Note: the PDK is modified. The flow below ran on ASAP7 with modified .lib files, in which the cells' delays, pin capacitances and power were randomly rescaled. The results are therefore not those of the original ASAP7. The other PDK files (.lef, .gds, wire RC) are unchanged.

`config.mk`:
```
export PLATFORM = asap7
export DESIGN_NAME = uart_rx_deserializer
export DESIGN_NICKNAME = d
export VERILOG_FILES = /design/src/rtl/uart_rx_deserializer.sv
export SDC_FILE = /design/constraint.sdc
export NUM_CORES = 1
export LEC_CHECK = 0
export BC_NLDM_LIB_FILES = /design/modified/asap7sc7p5t_AO_RVT_FF_nldm_211120.lib /design/modified/asap7sc7p5t_INVBUF_RVT_FF_nldm_220122.lib /design/modified/asap7sc7p5t_OA_RVT_FF_nldm_211120.lib /design/modified/asap7sc7p5t_SIMPLE_RVT_FF_nldm_211120.lib /design/modified/asap7sc7p5t_SEQ_RVT_FF_nldm_220123.lib
export BUFFER_PORTS_ARGS = -buffer_cell BUFx2_ASAP7_75t_R
export CORE_ASPECT_RATIO = 0.5
export CORE_UTILIZATION = 55
export CORNER = BC
export DETAILED_ROUTE_END_ITERATION = 7
export MAX_ROUTING_LAYER = M5
export PLACE_DENSITY = 0.76
export REMOVE_ABC_BUFFERS = 1
export SETUP_SLACK_MARGIN = 2.0
export SLEW_MARGIN = 15
export SYNTH_ARGS = -nofsm -noshare
export SYNTH_HDL_FRONTEND = slang
export SYNTH_SLANG_ARGS = --single-unit
```
`constraint.sdc`:
```
# times in ps, capacitances in fF
create_clock -name clk -period 990 [get_ports clk]
set_input_delay 148.5 -clock clk [delete_from_list [all_inputs] [get_ports clk]]
set_output_delay 148.5 -clock clk [all_outputs]
set_load 5 [all_outputs]
```
`src/rtl/uart_rx_deserializer.sv`:
```
// UART receive deserializer: synchronizes the serial line, majority-votes three
// mid-bit samples per bit and rebuilds START/DATA/PARITY/STOP frames.
module uart_rx_deserializer #(
  parameter int DATA_WIDTH = 8,
  parameter int OVERSAMPLE = 8
) (
  input  logic                  clk,
  input  logic                  reset,
  input  logic                  RX_IN,
  input  logic                  PAR_EN,
  input  logic                  PAR_TYP,
  output logic [DATA_WIDTH-1:0] P_DATA,
  output logic                  DATA_VALID,
  output logic                  PAR_ERR,
  output logic                  STP_ERR,
  output logic                  Busy
);

  localparam int CW = (OVERSAMPLE > 1) ? $clog2(OVERSAMPLE) : 1;
  localparam int BW = (DATA_WIDTH > 1) ? $clog2(DATA_WIDTH) : 1;

  localparam logic [CW-1:0] SAMP_LO  = CW'(OVERSAMPLE / 2 - 1);
  localparam logic [CW-1:0] SAMP_MID = CW'(OVERSAMPLE / 2);
  localparam logic [CW-1:0] SAMP_HI  = CW'(OVERSAMPLE / 2 + 1);
  localparam logic [CW-1:0] CNT_LAST = CW'(OVERSAMPLE - 1);
  localparam logic [BW-1:0] BIT_LAST = BW'(DATA_WIDTH - 1);

  typedef enum logic [2:0] {
    IDLE,
    START,
    DATA,
    PARITY,
    STOP
  } state_t;

  state_t                  state_q;
  logic [CW-1:0]           edgeCnt_q;
  logic [BW-1:0]           bitCnt_q;
  logic [2:0]              samp_q;
  logic [2:0]              samp_d;
  logic [DATA_WIDTH-1:0]   rxShift_q;
  logic                    parEn_q;
  logic                    parTyp_q;
  logic                    parErrPend_q;
  logic                    armed_q;
  logic                    rxMeta_q;
  logic                    rxS_q;
  logic                    bitVal;
  logic                    bitEnd;

  // Two-flop synchronizer, preset to the idle-high line level.
  always_ff @(posedge clk or negedge reset) begin
    if (!reset) begin
      rxMeta_q <= 1'b1;
      rxS_q    <= 1'b1;
    end else begin
      rxMeta_q <= RX_IN;
      rxS_q    <= rxMeta_q;
    end
  end

  // The last vote sample may land on the resolve edge for small OVERSAMPLE,
  // so the vote is taken over the sample set as updated by this edge.
  always_comb begin
    samp_d = samp_q;
    if (edgeCnt_q == SAMP_LO)  samp_d[0] = rxS_q;
    if (edgeCnt_q == SAMP_MID) samp_d[1] = rxS_q;
    if (edgeCnt_q == SAMP_HI)  samp_d[2] = rxS_q;
    bitVal = (samp_d[0] & samp_d[1]) | (samp_d[0] & samp_d[2]) | (samp_d[1] & samp_d[2]);
    bitEnd = (edgeCnt_q == CNT_LAST);
  end

  always_ff @(posedge clk or negedge reset) begin
    if (!reset) begin
      state_q      <= IDLE;
      edgeCnt_q    <= '0;
      bitCnt_q     <= '0;
      samp_q       <= '1;
      rxShift_q    <= '0;
      parEn_q      <= 1'b0;
      parTyp_q     <= 1'b0;
      parErrPend_q <= 1'b0;
      armed_q      <= 1'b1;
      P_DATA       <= '0;
      DATA_VALID   <= 1'b0;
      PAR_ERR      <= 1'b0;
      STP_ERR      <= 1'b0;
      Busy         <= 1'b0;
    end else begin
      DATA_VALID <= 1'b0;
      PAR_ERR    <= 1'b0;
      STP_ERR    <= 1'b0;
      samp_q     <= samp_d;

      if (state_q == IDLE || bitEnd) begin
        edgeCnt_q <= '0;
      end else begin
        edgeCnt_q <= edgeCnt_q + CW'(1);
      end

      case (state_q)
        IDLE: begin
          if (rxS_q) begin
            armed_q <= 1'b1;
          end else if (armed_q) begin
            state_q      <= START;
            Busy         <= 1'b1;
            parEn_q      <= PAR_EN;
            parTyp_q     <= PAR_TYP;
            parErrPend_q <= 1'b0;
            bitCnt_q     <= '0;
          end
        end

        START: begin
          if (bitEnd) begin
            if (bitVal) begin
              state_q <= IDLE;
              Busy    <= 1'b0;
            end else begin
              state_q <= DATA;
            end
          end
        end

        DATA: begin
          if (bitEnd) begin
            rxShift_q <= {bitVal, rxShift_q[DATA_WIDTH-1:1]};
            if (bitCnt_q == BIT_LAST) begin
              bitCnt_q <= '0;
              state_q  <= parEn_q ? PARITY : STOP;
            end else begin
              bitCnt_q <= bitCnt_q + BW'(1);
            end
          end
        end

        PARITY: begin
          if (bitEnd) begin
            if (bitVal != (^rxShift_q ^ parTyp_q)) parErrPend_q <= 1'b1;
            state_q <= STOP;
          end
        end

        STOP: begin
          if (bitEnd) begin
            if (!bitVal) begin
              STP_ERR <= 1'b1;
              armed_q <= 1'b0;
              state_q <= IDLE;
              Busy    <= 1'b0;
            end else begin
              if (parErrPend_q) begin
                PAR_ERR <= 1'b1;
              end else begin
                P_DATA     <= rxShift_q;
                DATA_VALID <= 1'b1;
              end
              // A start bit already on the line right after a good stop bit
              // is taken here so back-to-back frames keep their bit alignment.
              if (!rxS_q && armed_q) begin
                state_q      <= START;
                parEn_q      <= PAR_EN;
                parTyp_q     <= PAR_TYP;
                parErrPend_q <= 1'b0;
                bitCnt_q     <= '0;
              end else begin
                state_q <= IDLE;
                Busy    <= 1'b0;
              end
            end
          end
        end

        default: begin
          state_q <= IDLE;
          Busy    <= 1'b0;
        end
      endcase
    end
  end

endmodule

```
`asap7_excerpts/config.mk`:
```
# From asap7/config.mk (excerpt)
# A value set with ?= is a default, which the design's own settings replace.
export DONT_USE_CELLS          = *x1p*_ASAP7* *xp*_ASAP7*
export DONT_USE_CELLS          += SDF* ICG*
export IO_PLACER_H             ?= M4
export IO_PLACER_V             ?= M5
export PLACE_DENSITY ?= 0.60
export MIN_ROUTING_LAYER       ?= M2
export MIN_CLK_ROUTING_LAYER   ?= M4
export MAX_ROUTING_LAYER       ?= M7
```
`asap7_excerpts/tech.lef`:
```
# From asap7/lef/asap7_tech_1x_201209.lef (excerpt)
LAYER M2
  TYPE ROUTING ;
  DIRECTION HORIZONTAL ;
  WIDTH 0.018 ;
  PITCH 0.045 0.036 ;
END M2
LAYER M3
  TYPE ROUTING ;
  DIRECTION VERTICAL ;
  PITCH 0.036 ;
  WIDTH 0.018 ;
END M3
LAYER M4
  TYPE ROUTING ;
  DIRECTION HORIZONTAL ;
  PITCH 0.048 ;
  WIDTH 0.024 ;
END M4
LAYER M5
  TYPE ROUTING ;
  DIRECTION VERTICAL ;
  PITCH 0.048 ;
  WIDTH 0.024 ;
END M5
LAYER M6
  TYPE ROUTING ;
  DIRECTION HORIZONTAL ;
  PITCH 0.064 ;
  WIDTH 0.032 ;
END M6
LAYER M7
  TYPE ROUTING ;
  DIRECTION VERTICAL ;
  PITCH 0.064 ;
  WIDTH 0.032 ;
  TYPE ROUTING ;
  DIRECTION VERTICAL ;
END M7
# From asap7/lef/asap7sc7p5t_28_R_1x_220121a.lef (excerpt)
SITE asap7sc7p5t
  CLASS CORE ;
  SIZE 0.054 BY 0.270 ;
END asap7sc7p5t
```
`asap7_excerpts/setRC.tcl`:
```
# From asap7/setRC.tcl (excerpt)
# kohm/um and fF/um, for estimates until the routed wires are extracted.
set_layer_rc -layer M2 -resistance 4.62311E-02 -capacitance 1.84542E-01
set_layer_rc -layer M3 -resistance 3.63251E-02 -capacitance 1.53955E-01
set_layer_rc -layer M4 -resistance 2.03083E-02 -capacitance 1.89434E-01
set_layer_rc -layer M5 -resistance 1.93005E-02 -capacitance 1.71593E-01
set_layer_rc -layer M6 -resistance 1.18619E-02 -capacitance 1.76146E-01
set_layer_rc -layer M7 -resistance 1.25311E-02 -capacitance 1.47030E-01
set_wire_rc -signal -resistance 3.23151E-02 -capacitance 1.73323E-01
set_wire_rc -clock -resistance 5.13971E-02 -capacitance 1.44549E-01
```
`asap7_excerpts/modified/cells.lib`:
```
/* modified .lib: these are not the original PDK's values */
/* An excerpt, not the whole library; the values are the modified ones that the flow read. It holds,
   for a selection of cell families, the type with the most total area after synthesis of run 1.
   Some cells of the worst setup path after synthesis of run 1 are included. Delay tables are given
   for some arcs of that path, cut to the rows and columns near its slews and loads. Where several
   tables fit an arc's edges, the slowest sets its delay; tables that set no delay on this path are
   left out. The other tables are samples, cut to their first index points. All files have the units
   and conditions of the first. Everything else is left out. */
/* /design/modified/asap7sc7p5t_AO_RVT_FF_nldm_211120.lib (modified) */
library (asap7sc7p5t_AO_RVT_FF_nldm_211120) {
  delay_model : table_lookup;
  capacitive_load_unit (1,ff);
  leakage_power_unit : "1pW";
  time_unit : "1ps";
  voltage_unit : "1V";
  input_threshold_pct_fall : 50;
  input_threshold_pct_rise : 50;
  nom_voltage : 0.77;
  output_threshold_pct_fall : 50;
  output_threshold_pct_rise : 50;
  slew_lower_threshold_pct_fall : 10;
  slew_lower_threshold_pct_rise : 10;
  slew_upper_threshold_pct_fall : 90;
  slew_upper_threshold_pct_rise : 90;
  lu_table_template (delay_template_7x7_x1) {
    variable_1 : input_net_transition;
    variable_2 : total_output_net_capacitance;
  }
  cell (AOI21x1_ASAP7_75t_R) {
    area : 0.11664;
    leakage_power () {
      value : 105.03;
    }
    pin (Y) {
      direction : output;
      function : "(!A1 * !B) + (!A2 * !B)";
      timing () {
        related_pin : "B";
        timing_sense : negative_unate;
        timing_type : combinational;
        when : "(A1 * !A2)";
        cell_fall (delay_template_7x7_x1) {
          index_1 ("20, 40");
          index_2 ("1.44, 2.88");
          values ( \
            "15.6461, 20.7725", \
            "19.9994, 26.859" \
          );
        }
      }
    }
    pin (A1) {
      direction : input;
      capacitance : 1.58693;
      rise_capacitance : 1.5658;
      fall_capacitance : 1.58693;
    }
    pin (A2) {
      direction : input;
      capacitance : 1.39491;
      rise_capacitance : 1.39372;
      fall_capacitance : 1.39491;
    }
    pin (B) {
      direction : input;
      capacitance : 1.58927;
      rise_capacitance : 1.58927;
      fall_capacitance : 1.58609;
    }
  }
}
/* /design/modified/asap7sc7p5t_INVBUF_RVT_FF_nldm_220122.lib (modified) */
library (asap7sc7p5t_INVBUF_RVT_FF_nldm_211120) {
  lu_table_template (delay_template_7x7_x1) {
    variable_1 : input_net_transition;
    variable_2 : total_output_net_capacitance;
  }
  cell (BUFx2_ASAP7_75t_R) {
    area : 0.0729;
    leakage_power () {
      value : 189.613;
    }
    pin (Y) {
      direction : output;
      function : "A";
    }
    pin (A) {
      direction : input;
      capacitance : 0.628976;
      rise_capacitance : 0.628976;
      fall_capacitance : 0.62861;
    }
  }
  cell (BUFx6f_ASAP7_75t_R) {
    area : 0.1458;
    pin (Y) {
      direction : output;
      function : "A";
      timing () {
        related_pin : "A";
        timing_sense : positive_unate;
        timing_type : combinational;
        cell_fall (delay_template_7x7_x1) {
          index_1 ("5, 10, 20");
          index_2 ("5.76, 11.52");
          values ( \
            "18.2114, 21.9662", \
            "20.5282, 24.3107", \
            "24.776, 28.4892" \
          );
        }
      }
    }
    pin (A) {
      direction : input;
      capacitance : 1.45314;
      rise_capacitance : 1.45314;
      fall_capacitance : 1.44929;
    }
  }
  cell (INVx1_ASAP7_75t_R) {
    area : 0.04374;
    leakage_power () {
      value : 42.7272;
    }
    pin (Y) {
      direction : output;
      function : "!A";
    }
    pin (A) {
      direction : input;
      capacitance : 0.642693;
      rise_capacitance : 0.642657;
      fall_capacitance : 0.642693;
    }
  }
  cell (INVx2_ASAP7_75t_R) {
    area : 0.05832;
    pin (Y) {
      direction : output;
      function : "!A";
      timing () {
        related_pin : "A";
        timing_sense : negative_unate;
        timing_type : combinational;
        cell_rise (delay_template_7x7_x1) {
          index_1 ("40, 80, 160");
          index_2 ("1.44, 2.88");
          values ( \
            "12.7345, 17.3433", \
            "17.1013, 23.3905", \
            "23.5992, 31.7834" \
          );
        }
      }
    }
    pin (A) {
      direction : input;
      capacitance : 1.24122;
      rise_capacitance : 1.24032;
      fall_capacitance : 1.24122;
    }
  }
}
/* /design/modified/asap7sc7p5t_OA_RVT_FF_nldm_211120.lib (modified) */
library (asap7sc7p5t_OA_RVT_FF_nldm_211120) {
  lu_table_template (delay_template_7x7_x1) {
    variable_1 : input_net_transition;
    variable_2 : total_output_net_capacitance;
  }
  cell (OA21x2_ASAP7_75t_R) {
    area : 0.10206;
    leakage_power () {
      value : 150.359;
    }
    pin (Y) {
      direction : output;
      function : "(A1 * B) + (A2 * B)";
      timing () {
        related_pin : "A1";
        timing_sense : positive_unate;
        timing_type : combinational;
        cell_rise (delay_template_7x7_x1) {
          index_1 ("5, 10, 20");
          index_2 ("1.44, 2.88, 5.76");
          values ( \
            "21.7765, 25.3, 31.3352", \
            "23.8113, 27.3356, 33.3662", \
            "27.7126, 31.2006, 37.2189" \
          );
        }
      }
    }
    pin (A1) {
      direction : input;
      capacitance : 0.674009;
      rise_capacitance : 0.665031;
      fall_capacitance : 0.674009;
    }
    pin (A2) {
      direction : input;
      capacitance : 0.706854;
      rise_capacitance : 0.706854;
      fall_capacitance : 0.706779;
    }
    pin (B) {
      direction : input;
      capacitance : 0.69359;
      rise_capacitance : 0.69359;
      fall_capacitance : 0.685885;
    }
  }
}
/* /design/modified/asap7sc7p5t_SIMPLE_RVT_FF_nldm_211120.lib (modified) */
library (asap7sc7p5t_SIMPLE_RVT_FF_nldm_250407) {
  lu_table_template (delay_template_7x7) {
    variable_1 : input_net_transition;
    variable_2 : total_output_net_capacitance;
  }
  power_lut_template (power_template_7x7) {
    variable_1 : input_transition_time;
    variable_2 : total_output_net_capacitance;
  }
  cell (AND3x1_ASAP7_75t_R) {
    area : 0.08748;
    cell_leakage_power : 116.713;
    leakage_power () {
      value : 116.713;
    }
    pin (Y) {
      direction : output;
      function : "(A * B * C)";
      internal_power () {
        related_pin : "C";
        rise_power (power_template_7x7) {
          index_1 ("5, 10");
          index_2 ("0.72, 1.44, 2.88");
          values ( \
            "0.398338, 0.409155, 0.422209", \
            "0.386592, 0.397293, 0.410387" \
          );
        }
      }
    }
    pin (A) {
      direction : input;
      capacitance : 0.574923;
      rise_capacitance : 0.574131;
      fall_capacitance : 0.574923;
    }
    pin (B) {
      direction : input;
      capacitance : 0.538953;
      rise_capacitance : 0.538953;
      fall_capacitance : 0.529123;
    }
    pin (C) {
      direction : input;
      capacitance : 0.567967;
      rise_capacitance : 0.567967;
      fall_capacitance : 0.557461;
    }
  }
  cell (AND4x1_ASAP7_75t_R) {
    area : 0.10206;
    pin (Y) {
      direction : output;
      function : "(A * B * C * D)";
      timing () {
        related_pin : "B";
        timing_sense : positive_unate;
        timing_type : combinational;
        cell_rise (delay_template_7x7) {
          index_1 ("10, 20");
          index_2 ("0.72, 1.44, 2.88, 5.76");
          values ( \
            "31.8722, 36.201, 43.4489, 56.037", \
            "34.8252, 39.1448, 46.3932, 58.9791" \
          );
        }
      }
    }
    pin (A) {
      direction : input;
      capacitance : 0.578679;
      rise_capacitance : 0.577621;
      fall_capacitance : 0.578679;
    }
    pin (B) {
      direction : input;
      capacitance : 0.540196;
      rise_capacitance : 0.540196;
      fall_capacitance : 0.530918;
    }
    pin (C) {
      direction : input;
      capacitance : 0.538658;
      rise_capacitance : 0.538658;
      fall_capacitance : 0.528556;
    }
    pin (D) {
      direction : input;
      capacitance : 0.554449;
      rise_capacitance : 0.554449;
      fall_capacitance : 0.543706;
    }
  }
  cell (MAJx2_ASAP7_75t_R) {
    area : 0.13122;
    cell_leakage_power : 142.974;
    leakage_power () {
      value : 142.974;
    }
    pin (Y) {
      direction : output;
      function : "(A * B) + (A * C) + (B * C)";
      timing () {
        related_pin : "B";
        timing_sense : positive_unate;
        timing_type : combinational;
        when : "(A * !C)";
        cell_fall (delay_template_7x7) {
          index_1 ("10, 20, 40");
          index_2 ("1.44, 2.88, 5.76");
          values ( \
            "34.281, 38.234, 44.791", \
            "38.8417, 42.7857, 49.3336", \
            "47.1009, 51.1853, 57.8262" \
          );
        }
      }
    }
    pin (A) {
      direction : input;
      capacitance : 0.831712;
      rise_capacitance : 0.831712;
      fall_capacitance : 0.831327;
    }
    pin (B) {
      direction : input;
      capacitance : 1.57588;
      rise_capacitance : 1.56196;
      fall_capacitance : 1.57588;
    }
    pin (C) {
      direction : input;
      capacitance : 1.3571;
      rise_capacitance : 1.35388;
      fall_capacitance : 1.3571;
    }
  }
  cell (NAND2x1_ASAP7_75t_R) {
    area : 0.08748;
    cell_leakage_power : 127.79;
    leakage_power () {
      value : 127.79;
    }
    pin (Y) {
      direction : output;
      function : "(!A) + (!B)";
      internal_power () {
        related_pin : "B";
        rise_power (power_template_7x7) {
          index_1 ("5, 10, 20");
          index_2 ("0.72, 1.44");
          values ( \
            "0.385898, 0.421911", \
            "0.351962, 0.383207", \
            "0.339964, 0.358656" \
          );
        }
      }
    }
    pin (A) {
      direction : input;
      capacitance : 0.981872;
      rise_capacitance : 0.981872;
      fall_capacitance : 0.951232;
    }
    pin (B) {
      direction : input;
      capacitance : 0.9833;
      rise_capacitance : 0.981835;
      fall_capacitance : 0.9833;
    }
  }
  cell (NAND2x2_ASAP7_75t_R) {
    area : 0.1458;
    pin (Y) {
      direction : output;
      function : "(!A) + (!B)";
      timing () {
        related_pin : "B";
        timing_sense : negative_unate;
        timing_type : combinational;
        cell_rise (delay_template_7x7) {
          index_1 ("10, 20");
          index_2 ("2.88, 5.76, 11.52");
          values ( \
            "14.4603, 20.2342, 31.4464", \
            "18.6693, 25.0819, 36.3312" \
          );
        }
      }
    }
    pin (A) {
      direction : input;
      capacitance : 1.91017;
      rise_capacitance : 1.91017;
      fall_capacitance : 1.85293;
    }
    pin (B) {
      direction : input;
      capacitance : 2.0218;
      rise_capacitance : 2.01833;
      fall_capacitance : 2.0218;
    }
  }
  cell (NOR2x1_ASAP7_75t_R) {
    area : 0.08748;
    cell_leakage_power : 71.5617;
    leakage_power () {
      value : 71.5617;
    }
    pin (Y) {
      direction : output;
      function : "(!A * !B)";
      timing () {
        related_pin : "A";
        timing_sense : negative_unate;
        timing_type : combinational;
        cell_rise (delay_template_7x7) {
          index_1 ("5, 10, 20");
          index_2 ("0.72, 1.44");
          values ( \
            "7.34494, 9.38989", \
            "8.66425, 10.7745", \
            "10.3639, 12.8799" \
          );
        }
      }
    }
    pin (A) {
      direction : input;
      capacitance : 1.03497;
      rise_capacitance : 1.00011;
      fall_capacitance : 1.03497;
    }
    pin (B) {
      direction : input;
      capacitance : 1.04898;
      rise_capacitance : 1.04898;
      fall_capacitance : 1.04712;
    }
  }
  cell (OR3x1_ASAP7_75t_R) {
    area : 0.08748;
    cell_leakage_power : 123.043;
    leakage_power () {
      value : 123.043;
    }
    pin (Y) {
      direction : output;
      function : "(A) + (B) + (C)";
      timing () {
        related_pin : "A";
        timing_sense : positive_unate;
        timing_type : combinational;
        cell_rise (delay_template_7x7) {
          index_1 ("5, 10, 20");
          index_2 ("0.72, 1.44");
          values ( \
            "13.2808, 16.0479", \
            "15.1516, 17.9223", \
            "17.7071, 20.5176" \
          );
        }
      }
    }
    pin (A) {
      direction : input;
      capacitance : 0.751749;
      rise_capacitance : 0.751749;
      fall_capacitance : 0.750337;
    }
    pin (B) {
      direction : input;
      capacitance : 0.705165;
      rise_capacitance : 0.691679;
      fall_capacitance : 0.705165;
    }
    pin (C) {
      direction : input;
      capacitance : 0.743208;
      rise_capacitance : 0.728137;
      fall_capacitance : 0.743208;
    }
  }
  cell (TIEHIx1_ASAP7_75t_R) {
    area : 0.04374;
    cell_leakage_power : 0.977276;
    leakage_power () {
      value : 0.977276;
    }
    pin (H) {
      direction : output;
      function : "1";
    }
  }
  cell (XNOR2x2_ASAP7_75t_R) {
    area : 0.16038;
    cell_leakage_power : 220.742;
    leakage_power () {
      value : 220.742;
    }
    pin (Y) {
      direction : output;
      function : "(A * B) + (!A * !B)";
      timing () {
        related_pin : "A";
        timing_sense : non_unate;
        timing_type : combinational;
        cell_rise (delay_template_7x7) {
          index_1 ("5, 10, 20");
          index_2 ("1.44, 2.88");
          values ( \
            "34.0059, 37.7244", \
            "35.9007, 39.6281", \
            "39.2172, 42.9398" \
          );
        }
      }
    }
    pin (A) {
      direction : input;
      capacitance : 1.17964;
      rise_capacitance : 1.17265;
      fall_capacitance : 1.17964;
    }
    pin (B) {
      direction : input;
      capacitance : 1.10563;
      rise_capacitance : 1.10563;
      fall_capacitance : 1.00086;
    }
  }
}
/* /design/modified/asap7sc7p5t_SEQ_RVT_FF_nldm_220123.lib (modified) */
library (asap7sc7p5t_SEQ_RVT_FF_nldm_220123) {
  lu_table_template (delay_template_7x7) {
    variable_1 : input_net_transition;
    variable_2 : total_output_net_capacitance;
  }
  power_lut_template (passive_power_template_7x1) {
    variable_1 : input_transition_time;
  }
  cell (DFFASRHQNx1_ASAP7_75t_R) {
    area : 0.37908;
    leakage_power () {
      value : 213.552;
    }
    pin (QN) {
      direction : output;
      function : "IQN";
      timing () {
        related_pin : "CLK";
        timing_sense : non_unate;
        timing_type : rising_edge;
        cell_fall (delay_template_7x7) {
          index_1 ("5, 10");
          index_2 ("5.76, 11.52");
          values ( \
            "89.6599, 114.362", \
            "92.1006, 116.802" \
          );
        }
      }
    }
    pin (CLK) {
      direction : input;
      capacitance : 0.593719;
      rise_capacitance : 0.593719;
      fall_capacitance : 0.59349;
      internal_power () {
        when : "(!D * !RESETN * !SETN * !QN)";
        rise_power (passive_power_template_7x1) {
          index_1 ("5, 10");
          values ( \
            "0.304395, 0.299991" \
          );
        }
      }
    }
    pin (D) {
      direction : input;
      capacitance : 0.735646;
      rise_capacitance : 0.735646;
      fall_capacitance : 0.732203;
    }
    pin (RESETN) {
      direction : input;
      capacitance : 0.947433;
      rise_capacitance : 0.947433;
      fall_capacitance : 0.944358;
    }
    pin (SETN) {
      direction : input;
      capacitance : 1.37406;
      rise_capacitance : 1.37129;
      fall_capacitance : 1.37406;
    }
    ff (IQN,IQNN) {
      clear : "!SETN";
      clocked_on : "CLK";
      next_state : "!D";
      preset : "!RESETN";
    }
  }
}
```
(results with the modified .lib)
## Use of the excerpt's cells after synthesis of run 1

Cells by type:

| cell | number | total area (um^2) |
|---|---|---|
| DFFASRHQNx1 | 38 | 14.405 |
| AND3x1 | 21 | 1.837 |
| NAND2x1 | 16 | 1.400 |
| AOI21x1 | 11 | 1.283 |
| OA21x2 | 11 | 1.123 |
| XNOR2x2 | 7 | 1.123 |
| INVx1 | 24 | 1.050 |
| NOR2x1 | 7 | 0.612 |
| OR3x1 | 7 | 0.612 |
| AND4x1 | 5 | 0.510 |
| BUFx2 | 6 | 0.437 |
| BUFx6f | 1 | 0.146 |
| NAND2x2 | 1 | 0.146 |
| MAJx2 | 1 | 0.131 |
| INVx2 | 1 | 0.058 |
| TIEHIx1 | 1 | 0.044 |
| types not in the excerpt (16) | 35 | 3.820 |
| all cells | 193 | 28.737 |

## Cell delays on the worst setup path before layout of run 1

Ideal clock, no wire load.

| start of the path | value |
|---|---|
| path kind | register to register |
| launch clock arrival | 0.0 ps |

Arc by arc:

| cell | pins | edge in and out | input transition (ps) | output load (fF) | arc delay (ps) |
|---|---|---|---|---|---|
| DFFASRHQNx1 | CLK->QN | rise->fall | 0.0 | 5.88 | 87.7 |
| INVx2 | A->Y | fall->rise | 65.2 | 1.29 | 14.9 |
| AND4x1 | B->Y | rise->rise | 18.4 | 1.59 | 39.4 |
| AOI21x1 | B->Y | rise->fall | 24.7 | 2.31 | 20.0 |
| MAJx2 | B->Y | fall->fall | 30.3 | 1.99 | 44.7 |
| BUFx6f | A->Y | fall->fall | 16.4 | 7.67 | 24.5 |
| AO21x2 | A2->Y | fall->fall | 13.9 | 3.14 | 33.5 |
| NAND2x2 | B->Y | fall->rise | 19.1 | 4.31 | 21.4 |
| AO221x2 | A1->Y | rise->rise | 31.0 | 0.74 | 45.4 |

| end of the path | value |
|---|---|
| arrival | 331.6 ps |
| required time | 965.7 ps |
| setup slack | 634.1 ps |

(results with the modified .lib)
==> results.rst, run 1 <==
.. list-table::
   :header-rows: 1

   * - Metric
     - Value
   * - Status
     - complete, no violations
   * - Maximum vdd drop
     - 2450 uV
   * - Synth-to-layout area growth
     - 12.7%
   * - Final Cycle Share
     - 42.4%
   * - Leakage power summed over all cells
     - 23.1 nW
   * - Number of global-route vias before repair
     - 1688
   * - Top_reg_cell synth
     - DFFASRHQNx1_ASAP7_75t_R
   * - Worst hold-check path type
     - reg -> reg
   * - DR DRC count
     - 0
   * - Worst setup EP type
     - flip-flop
   * - Count of final setup violators
     - 0
   * - Post-cts repair resize count
     - 0
   * - Routed wire length
     - 408 um
   * - Distinct cells, synth
     - 32
   * - Total congestion overflow
     - 0
   * - Number of routed nets with antenna violations
     - 0
   * - Proportion of layout cells with a drive suffix above 1
     - 25.7%
   * - Final Slew Violations
     - 0
   * - Count of TritonRoute iterations in the first routing pass
     - 3
   * - Worst-case clock buffer depth
     - 2
   * - Source-to-sink clock delay at the later pin of the worst-skew pair
     - 57 ps
   * - Critical path class
     - reg -> reg
   * - Global placement routability congestion
     - 0.578
   * - Estimated wirelength of the detail-placed design
     - 299 um
   * - Number of antenna repair diodes
     - 0
   * - Die span in y
     - 7.11 um
   * - Synth warn
     - 1
   * - Cell family with most CP delay
     - simple AND/OR/NAND/NOR gates
   * - Cell mode on critical path
     - AND4x1_ASAP7_75t_R
   * - Critical path buffers and inverters
     - 1
   * - Power density relative to cell area
     - 7430 nW/um2
   * - Clock slew seen by the registers of the worst setup and hold paths
     - 39 ps
   * - Min Tclk post-route
     - 420 ps
   * - Cells along the critical path
     - INVx3 > AND4x1 > AOI21x1 > MAJx2 > AND4x1 > NAND2x1 > OA21x2
   * - Buffers on Ports
     - 16
   * - Slew Limit Headroom
     - 34.5%
   * - Placeable core region
     - 49.3 um2
   * - Maximum operating frequency
     - 2380 MHz
   * - Wire per inst
     - 1.45 um
   * - Measured slew at the worst slew-check pin
     - 210 ps
   * - Number of register bits inferred by synthesis
     - 38
   * - CTS sink count
     - 38
   * - Final-stage net count
     - 249
   * - Total die area
     - 86.9 um2
   * - Inserted Clock Buffers
     - 5
   * - Vias/cell
     - 6.25
   * - Maximum number of pins on one net before global-route repair
     - 39
   * - Maximum net fanout on the critical path
     - 17
   * - Commonest cells after routing, fill and taps aside
     - DFFASRHQNx1_ASAP7_75t_R (38), TIEHIx1_ASAP7_75t_R (38), INVx1_ASAP7_75t_R (24)
   * - Number of I/O pins
     - 17
   * - Final total negative setup slack
     - 0 ps
   * - Number of instances in the synthesized netlist
     - 193
   * - Seq/Total Area, Yosys
     - 50.1%
   * - Quantity of hold-fixing buffers added after cts
     - 0
   * - Fraction of synthesis flops using an asynchronous set or reset pin
     - 100%
   * - All-layer global routing usage
     - 8.46%
   * - Required time at the endpoint of the critical path
     - 1027 ps
   * - Startpoint kind of the worst setup timing path
     - flip-flop
   * - Slowest cell on the critical path
     - DFFASRHQNx1_ASAP7_75t_R
   * - Placed Area
     - 31.8 um2
   * - First-pass GRT wire length
     - 730 um
   * - Fill cell instance count of the final layout
     - 267
   * - Post-synthesis instance area
     - 28.7 um2
   * - Setup skew after layout
     - 5.69 ps
   * - Width of the chip
     - 12.2 um
   * - Overall via count from detail_route
     - 1755
   * - Arrival time reported for the critical path endpoint
     - 457 ps
   * - Final design area excluding fillers
     - 32.4 um2
   * - Per-instance average area after synthesis
     - 0.149 um2
   * - Maximum cell stage delay along the critical path
     - 104 ps
   * - Unrepaired setup endpoints after global routing
     - no
   * - Buffer type at the clock tree root
     - BUFx2_ASAP7_75t_R
   * - Starting density of the core
     - 58.2%
   * - Post-CTS setup buffer count
     - 0
   * - H-tree depth
     - 2
   * - Clock tree from TritonCTS
     - built
   * - Placement row count
     - 18
   * - Max_cap viols
     - 0
   * - DR iter-0 viols
     - 20
   * - Hold violation total from the final report
     - 0
[cell usage after synthesis (2+ instances only)]
master | instances | area [um2]
XNOR2x2_ASAP7_75t_R | 7 | 1.12
OAI21x1_ASAP7_75t_R | 2 | 0.233
OA21x2_ASAP7_75t_R | 11 | 1.12
AOI21x1_ASAP7_75t_R | 11 | 1.28
BUFx2_ASAP7_75t_R | 6 | 0.437
OR3x1_ASAP7_75t_R | 7 | 0.612
DFFASRHQNx1_ASAP7_75t_R | 38 | 14.4
AND2x2_ASAP7_75t_R | 8 | 0.700
NOR2x1_ASAP7_75t_R | 7 | 0.612
AO21x1_ASAP7_75t_R | 7 | 0.612
INVx1_ASAP7_75t_R | 24 | 1.05
AO221x2_ASAP7_75t_R | 2 | 0.321
XOR2x2_ASAP7_75t_R | 2 | 0.321
AND4x1_ASAP7_75t_R | 5 | 0.510
OAI22x1_ASAP7_75t_R | 2 | 0.292
NAND2x1_ASAP7_75t_R | 16 | 1.40
AND3x1_ASAP7_75t_R | 21 | 1.84
OR2x2_ASAP7_75t_R | 2 | 0.175
OA211x2_ASAP7_75t_R | 2 | 0.233
[metal layers]
layer	global-route usage, %	wire length (um)
M6	-	0
M2	14.8	163
M5	2.05	11
M4	2.58	34
M3	12.4	199
M7	-	0
[cells by family after synthesis]
| kind of cell | Yosys count | share of synthesized area, % |
|---|---|---|
| AO/OA/AOI/OAI | 39 | 15.0 |
| XOR/XNOR | 10 | 5.63 |
| adder cells (fa/ha/maj) | 1 | 0.457 |
| buffers and inverters | 35 | 6.85 |
| flip-flops | 38 | 50.1 |
| other | 1 | 0.152 |
| AND/OR/NAND/NOR | 69 | 21.8 |
[metrics by stage]
step / hold WS, ps / worst slack [ps] / cells / utilization, % / power, mW
after detailed placement: 49.8 / 581 / 273 / 64.4 / 0.211
after floorplan: 48.4 / 608 / 221 / - / 0.198
final: 47.3 / 570 / 281 / 65.6 / 0.241
after CTS: 48.0 / 571 / 281 / 65.6 / 0.241
after global routing: 48.6 / 554 / 281 / 65.6 / 0.249
after global placement: 49.6 / 588 / 273 / 64.4 / 0.210
[cell type report]
class / instances / area [um2] / share of cell area [%]
multi-input combinational: 119 / 12.3 / 38.0
sequential: 38 / 14.4 / 44.5
timing repair buffer: 16 / 1.17 / 3.60
clock inverter: 1 / 0.0875 / 0.270
inverter: 26 / 1.18 / 3.65
tap: 36 / 1.05 / 3.24
tie: 38 / 1.66 / 5.13
clock buffer: 7 / 0.510 / 1.58
[state kept, by name, indices dropped and copies added (netlist names), 3 cells and up]
name,count
rxShift_q,8
P_DATA,8
state_q,3
samp_q,3
bitCnt_q,3
edgeCnt_q,3
[worst paths after layout]
path                              start           end  slack (ps)  cells past startpoint
setup / recovery           edgeCnt_q[2]     P_DATA[7]         570                      7
hold / removal                 rxMeta_q         rxS_q          47                      1
setup reg to reg           edgeCnt_q[2]     P_DATA[7]         570                      7
hold reg to reg                rxMeta_q         rxS_q          47                      1
max in group asynchronous         reset       armed_q         780                      1
min in group asynchronous         reset  edgeCnt_q[0]         104                      1
[report_power, final]
part / switching, mW / leakage [nW] / total, mW / internal, mW
Clock: 0.0216 / 0.749 / 0.0310 / 0.00936
Combinational: 0.0595 / 17.8 / 0.131 / 0.0716
Sequential: 0.0196 / 4.55 / 0.0785 / 0.0589
Power figures use the tool's default switching activity.
==> run 2: changes to the inputs <==
--- a/config.mk
+++ b/config.mk
@@ -8,11 +8,11 @@
 export BC_NLDM_LIB_FILES = /design/modified/asap7sc7p5t_AO_RVT_FF_nldm_211120.lib /design/modified/asap7sc7p5t_INVBUF_RVT_FF_nldm_220122.lib /design/modified/asap7sc7p5t_OA_RVT_FF_nldm_211120.lib /design/modified/asap7sc7p5t_SIMPLE_RVT_FF_nldm_211120.lib /design/modified/asap7sc7p5t_SEQ_RVT_FF_nldm_220123.lib
 export BUFFER_PORTS_ARGS = -buffer_cell BUFx2_ASAP7_75t_R
 export CORE_ASPECT_RATIO = 0.5
-export CORE_UTILIZATION = 55
+export CORE_UTILIZATION = 54
 export CORNER = BC
 export DETAILED_ROUTE_END_ITERATION = 7
 export MAX_ROUTING_LAYER = M5
-export PLACE_DENSITY = 0.76
+export PLACE_DENSITY = 0.78
 export REMOVE_ABC_BUFFERS = 1
 export SETUP_SLACK_MARGIN = 2.0
 export SLEW_MARGIN = 15
==> constraint.sdc (replaced) <==
# times in ps, capacitances in fF
create_clock -name clk -period 355 [get_ports clk]
set_input_delay 53.25 -clock clk [delete_from_list [all_inputs] [get_ports clk]]
set_output_delay 53.25 -clock clk [all_outputs]
set_load 5 [all_outputs]
(results with the modified .lib)
==> run 2 against run 1 <==
  * The run now ends with negative setup slack unresolved
  * Hold slack got worse by 39 ps
  * Maximum frequency increased by 17%
  * Via count grew 9.3%
  * Non-clock buffer count grew 24
  * Register-to-register slack worse by 570 ps
  * Final cell count is 8.5% higher
  * Clock-buffer cell count fell by 1
  * Sequential share of layout area down 3.0 points
  * Design area increased by 7.3%
  * Clock skew is 0.44 ps higher
  * Critical path depth rose by 1
  * Total power rose to 3.0 times the previous value
  * Critical path type unchanged
==> results.rst, run 2 (synthesis gave the netlist of run 1 again) <==
.. list-table::
   :header-rows: 1

   * - Metric
     - Value
   * - Status
     - finished with violations
   * - Violations in the final reports
     - negative setup slack
   * - Source-to-sink clock delay at the later pin of the worst-skew pair
     - 58 ps
   * - Count of TritonRoute iterations in the first routing pass
     - 3
   * - First-pass GRT wire length
     - 776 um
   * - Fill cell instance count of the final layout
     - 274
   * - Worst-case clock buffer depth
     - 2
   * - Number of global-route vias before repair
     - 1836
   * - Overall via count from detail_route
     - 1919
   * - Setup skew after layout
     - 6.13 ps
   * - Grt M2 use
     - 14.5%
   * - Most Crowded Layer GR
     - M2
   * - Worst hold-check path type
     - in -> async
   * - Cell mode on critical path
     - AND3x1_ASAP7_75t_R
   * - Critical path class
     - reg -> reg
   * - Die span in y
     - 7.16 um
   * - Placeable core region
     - 49.9 um2
   * - Wire per inst
     - 1.47 um
   * - Placement row count
     - 18
   * - Starting density of the core
     - 57.6%
   * - Clock tree from TritonCTS
     - built
   * - Power density relative to cell area
     - 21100 nW/um2
   * - Worst setup EP type
     - flip-flop
   * - Maximum cell stage delay along the critical path
     - 97 ps
   * - Synth-to-layout area growth
     - 20.9%
   * - Required time at the endpoint of the critical path
     - 393 ps
   * - Arrival time reported for the critical path endpoint
     - 398 ps
   * - Filler-free cell count of the finished design
     - 305
   * - Min Tclk post-route
     - 360 ps
   * - Total die area
     - 88.2 um2
   * - Count of final setup violators
     - 9
   * - M4 track demand over resource
     - 2.60%
   * - Number of antenna repair diodes
     - 0
   * - Startpoint kind of the worst setup timing path
     - flip-flop
   * - Global placement routability congestion
     - 0.559
   * - Maximum operating frequency
     - 2780 MHz
   * - H-tree depth
     - 2
   * - Proportion of layout cells with a drive suffix above 1
     - 33.1%
   * - Vias/cell
     - 6.29
   * - CTS sink count
     - 38
   * - Wire length the detailed router placed on M2
     - 169 um
   * - Number of I/O pins
     - 17
   * - Buffers on Ports
     - 16
   * - Cells along the critical path
     - NOR2x1 > AND3x1 > AOI21x1 > MAJx2 > BUFx6f > XNOR2x2 > OAI21x1 > AND3x1
   * - Maximum vdd drop
     - 8050 uV
   * - FF-to-FF path depth
     - 8
   * - Maximum number of pins on one net before global-route repair
     - 39
   * - Commonest cells after routing, fill and taps aside
     - DFFASRHQNx1_ASAP7_75t_R (38), TIEHIx1_ASAP7_75t_R (38), INVx1_ASAP7_75t_R (24)
   * - Measured slew at the worst slew-check pin
     - 206 ps
   * - Final Slew Violations
     - 0
   * - Unrepaired setup endpoints after global routing
     - yes
   * - Maximum net fanout on the critical path
     - 8
   * - Estimated wirelength of the detail-placed design
     - 330 um
   * - Critical path buffers and inverters
     - 1
   * - Cell family with most CP delay
     - flip-flops
   * - Slowest cell on the critical path
     - DFFASRHQNx1_ASAP7_75t_R
   * - Clock slew seen by the registers of the worst setup and hold paths
     - 42 ps
   * - Placement-stage worst setup slack
     - 5.53 ps
   * - Hold violation total from the final report
     - 0
   * - Total length of routed M3 wires
     - 230 um
   * - Number of routed nets with antenna violations
     - 0
   * - Total congestion overflow
     - 0
   * - DR DRC count
     - 0
   * - DR iter-0 viols
     - 41
   * - Final-stage net count
     - 273
   * - Final Cycle Share
     - 101%
   * - Inserted Clock Buffers
     - 5
   * - Dpl cells
     - 292
   * - Buffer type at the clock tree root
     - BUFx2_ASAP7_75t_R
   * - Setup WS post-layout
     - -4.64 ps
   * - M4 wire length
     - 39 um
   * - Total stage count of the critical path
     - 8
   * - All-layer global routing usage
     - 8.88%
   * - Width of the chip
     - 12.3 um
   * - Slew Limit Headroom
     - 35.5%
   * - Final cell utilization of the core
     - 69.7%
   * - Routed wire length
     - 449 um
   * - Leakage power summed over all cells
     - 29.2 nW
   * - Biggest regs
     - P_DATA: 8 flops, rxShift_q: 8 flops
   * - Max_cap viols
     - 0
   * - Global-route M3 utilization
     - 14.2%
[run 2: changes by cell type in the layout (fill, tap and decap cells not counted)]
cell	change
NAND2x2_ASAP7_75t_R	+2
BUFx4f_ASAP7_75t_R	+1
BUFx6f_ASAP7_75t_R	+2
INVx4_ASAP7_75t_R	-1
NAND2x1_ASAP7_75t_R	-2
BUFx3_ASAP7_75t_R	+20
INVx3_ASAP7_75t_R	+1
INVx5_ASAP7_75t_R	+1
[run 2: per-stage QoR]
| step | cell area [um2] | hold WS [ps] | setup TNS, ps | total power [mW] |
|---|---|---|---|---|
| 4_1_cts | 34.7 | 13.3 | -5.53 | 0.732 |
| 6_report | 34.7 | 8.33 | -23.8 | 0.732 |
| 3_5_place_dp | 33.6 | 49.9 | 0 | 0.633 |
| 2_1_floorplan | 29.6 | 12.2 | -215 | 0.552 |
| 3_3_place_gp | 33.6 | 49.3 | 0 | 0.627 |
| 5_1_grt | 34.7 | 12.3 | -148 | 0.758 |
[run 2: power by group]
part / internal [mW] / leakage (nW) / switching [mW] / total [mW]
combinational: 0.237 / 23.8 / 0.199 / 0.436
clock: 0.0296 / 0.835 / 0.0632 / 0.0928
sequential: 0.164 / 4.55 / 0.0381 / 0.202
[run 2: repair_timing]
item / CTS / global route
setup buffers: 2 / 1
endpoints found under the setup margin: 7 / 17
gates resized for setup: 2 / 0
hold buffers: 2 / 0
pin swaps: 9 / 5
endpoints found under the hold margin: 1 / 0
[run 2: cell type report]
| cell class | count | area (um2) | area share [%] |
|---|---|---|---|
| multi-input cells | 119 | 12.4 | 35.8 |
| clock inverters | 2 | 0.175 | 0.504 |
| well taps | 36 | 1.05 | 3.02 |
| tie cells | 38 | 1.66 | 4.78 |
| repair buffers | 40 | 3.35 | 9.65 |
| flip-flops and latches | 38 | 14.4 | 41.5 |
| clock buffers | 6 | 0.481 | 1.38 |
| inverters | 26 | 1.18 | 3.40 |
[run 2: per-layer routing]
| layer | part of all wire (%) | vias to the layer above |
|---|---|---|
| M7 | 0 | - |
| M6 | 0 | 0 |
| M5 | 2.2 | 0 |
| M4 | 8.7 | 13 |
| M3 | 51 | 87 |
| M2 | 38 | 1075 |
| M1 | - | 744 |
[run 2: path summary, 6_finish.rpt]
kind                              startpoint  slack [ps]            to
max in group asynchronous              reset         245     samp_q[0]
worst min register to register      rxMeta_q          48         rxS_q
min in group clk                       RX_IN          18      rxMeta_q
worst min-delay path                   reset           8  edgeCnt_q[1]
worst max register to register  edgeCnt_q[0]          -5  parErrPend_q
worst max-delay path            edgeCnt_q[0]          -5  parErrPend_q
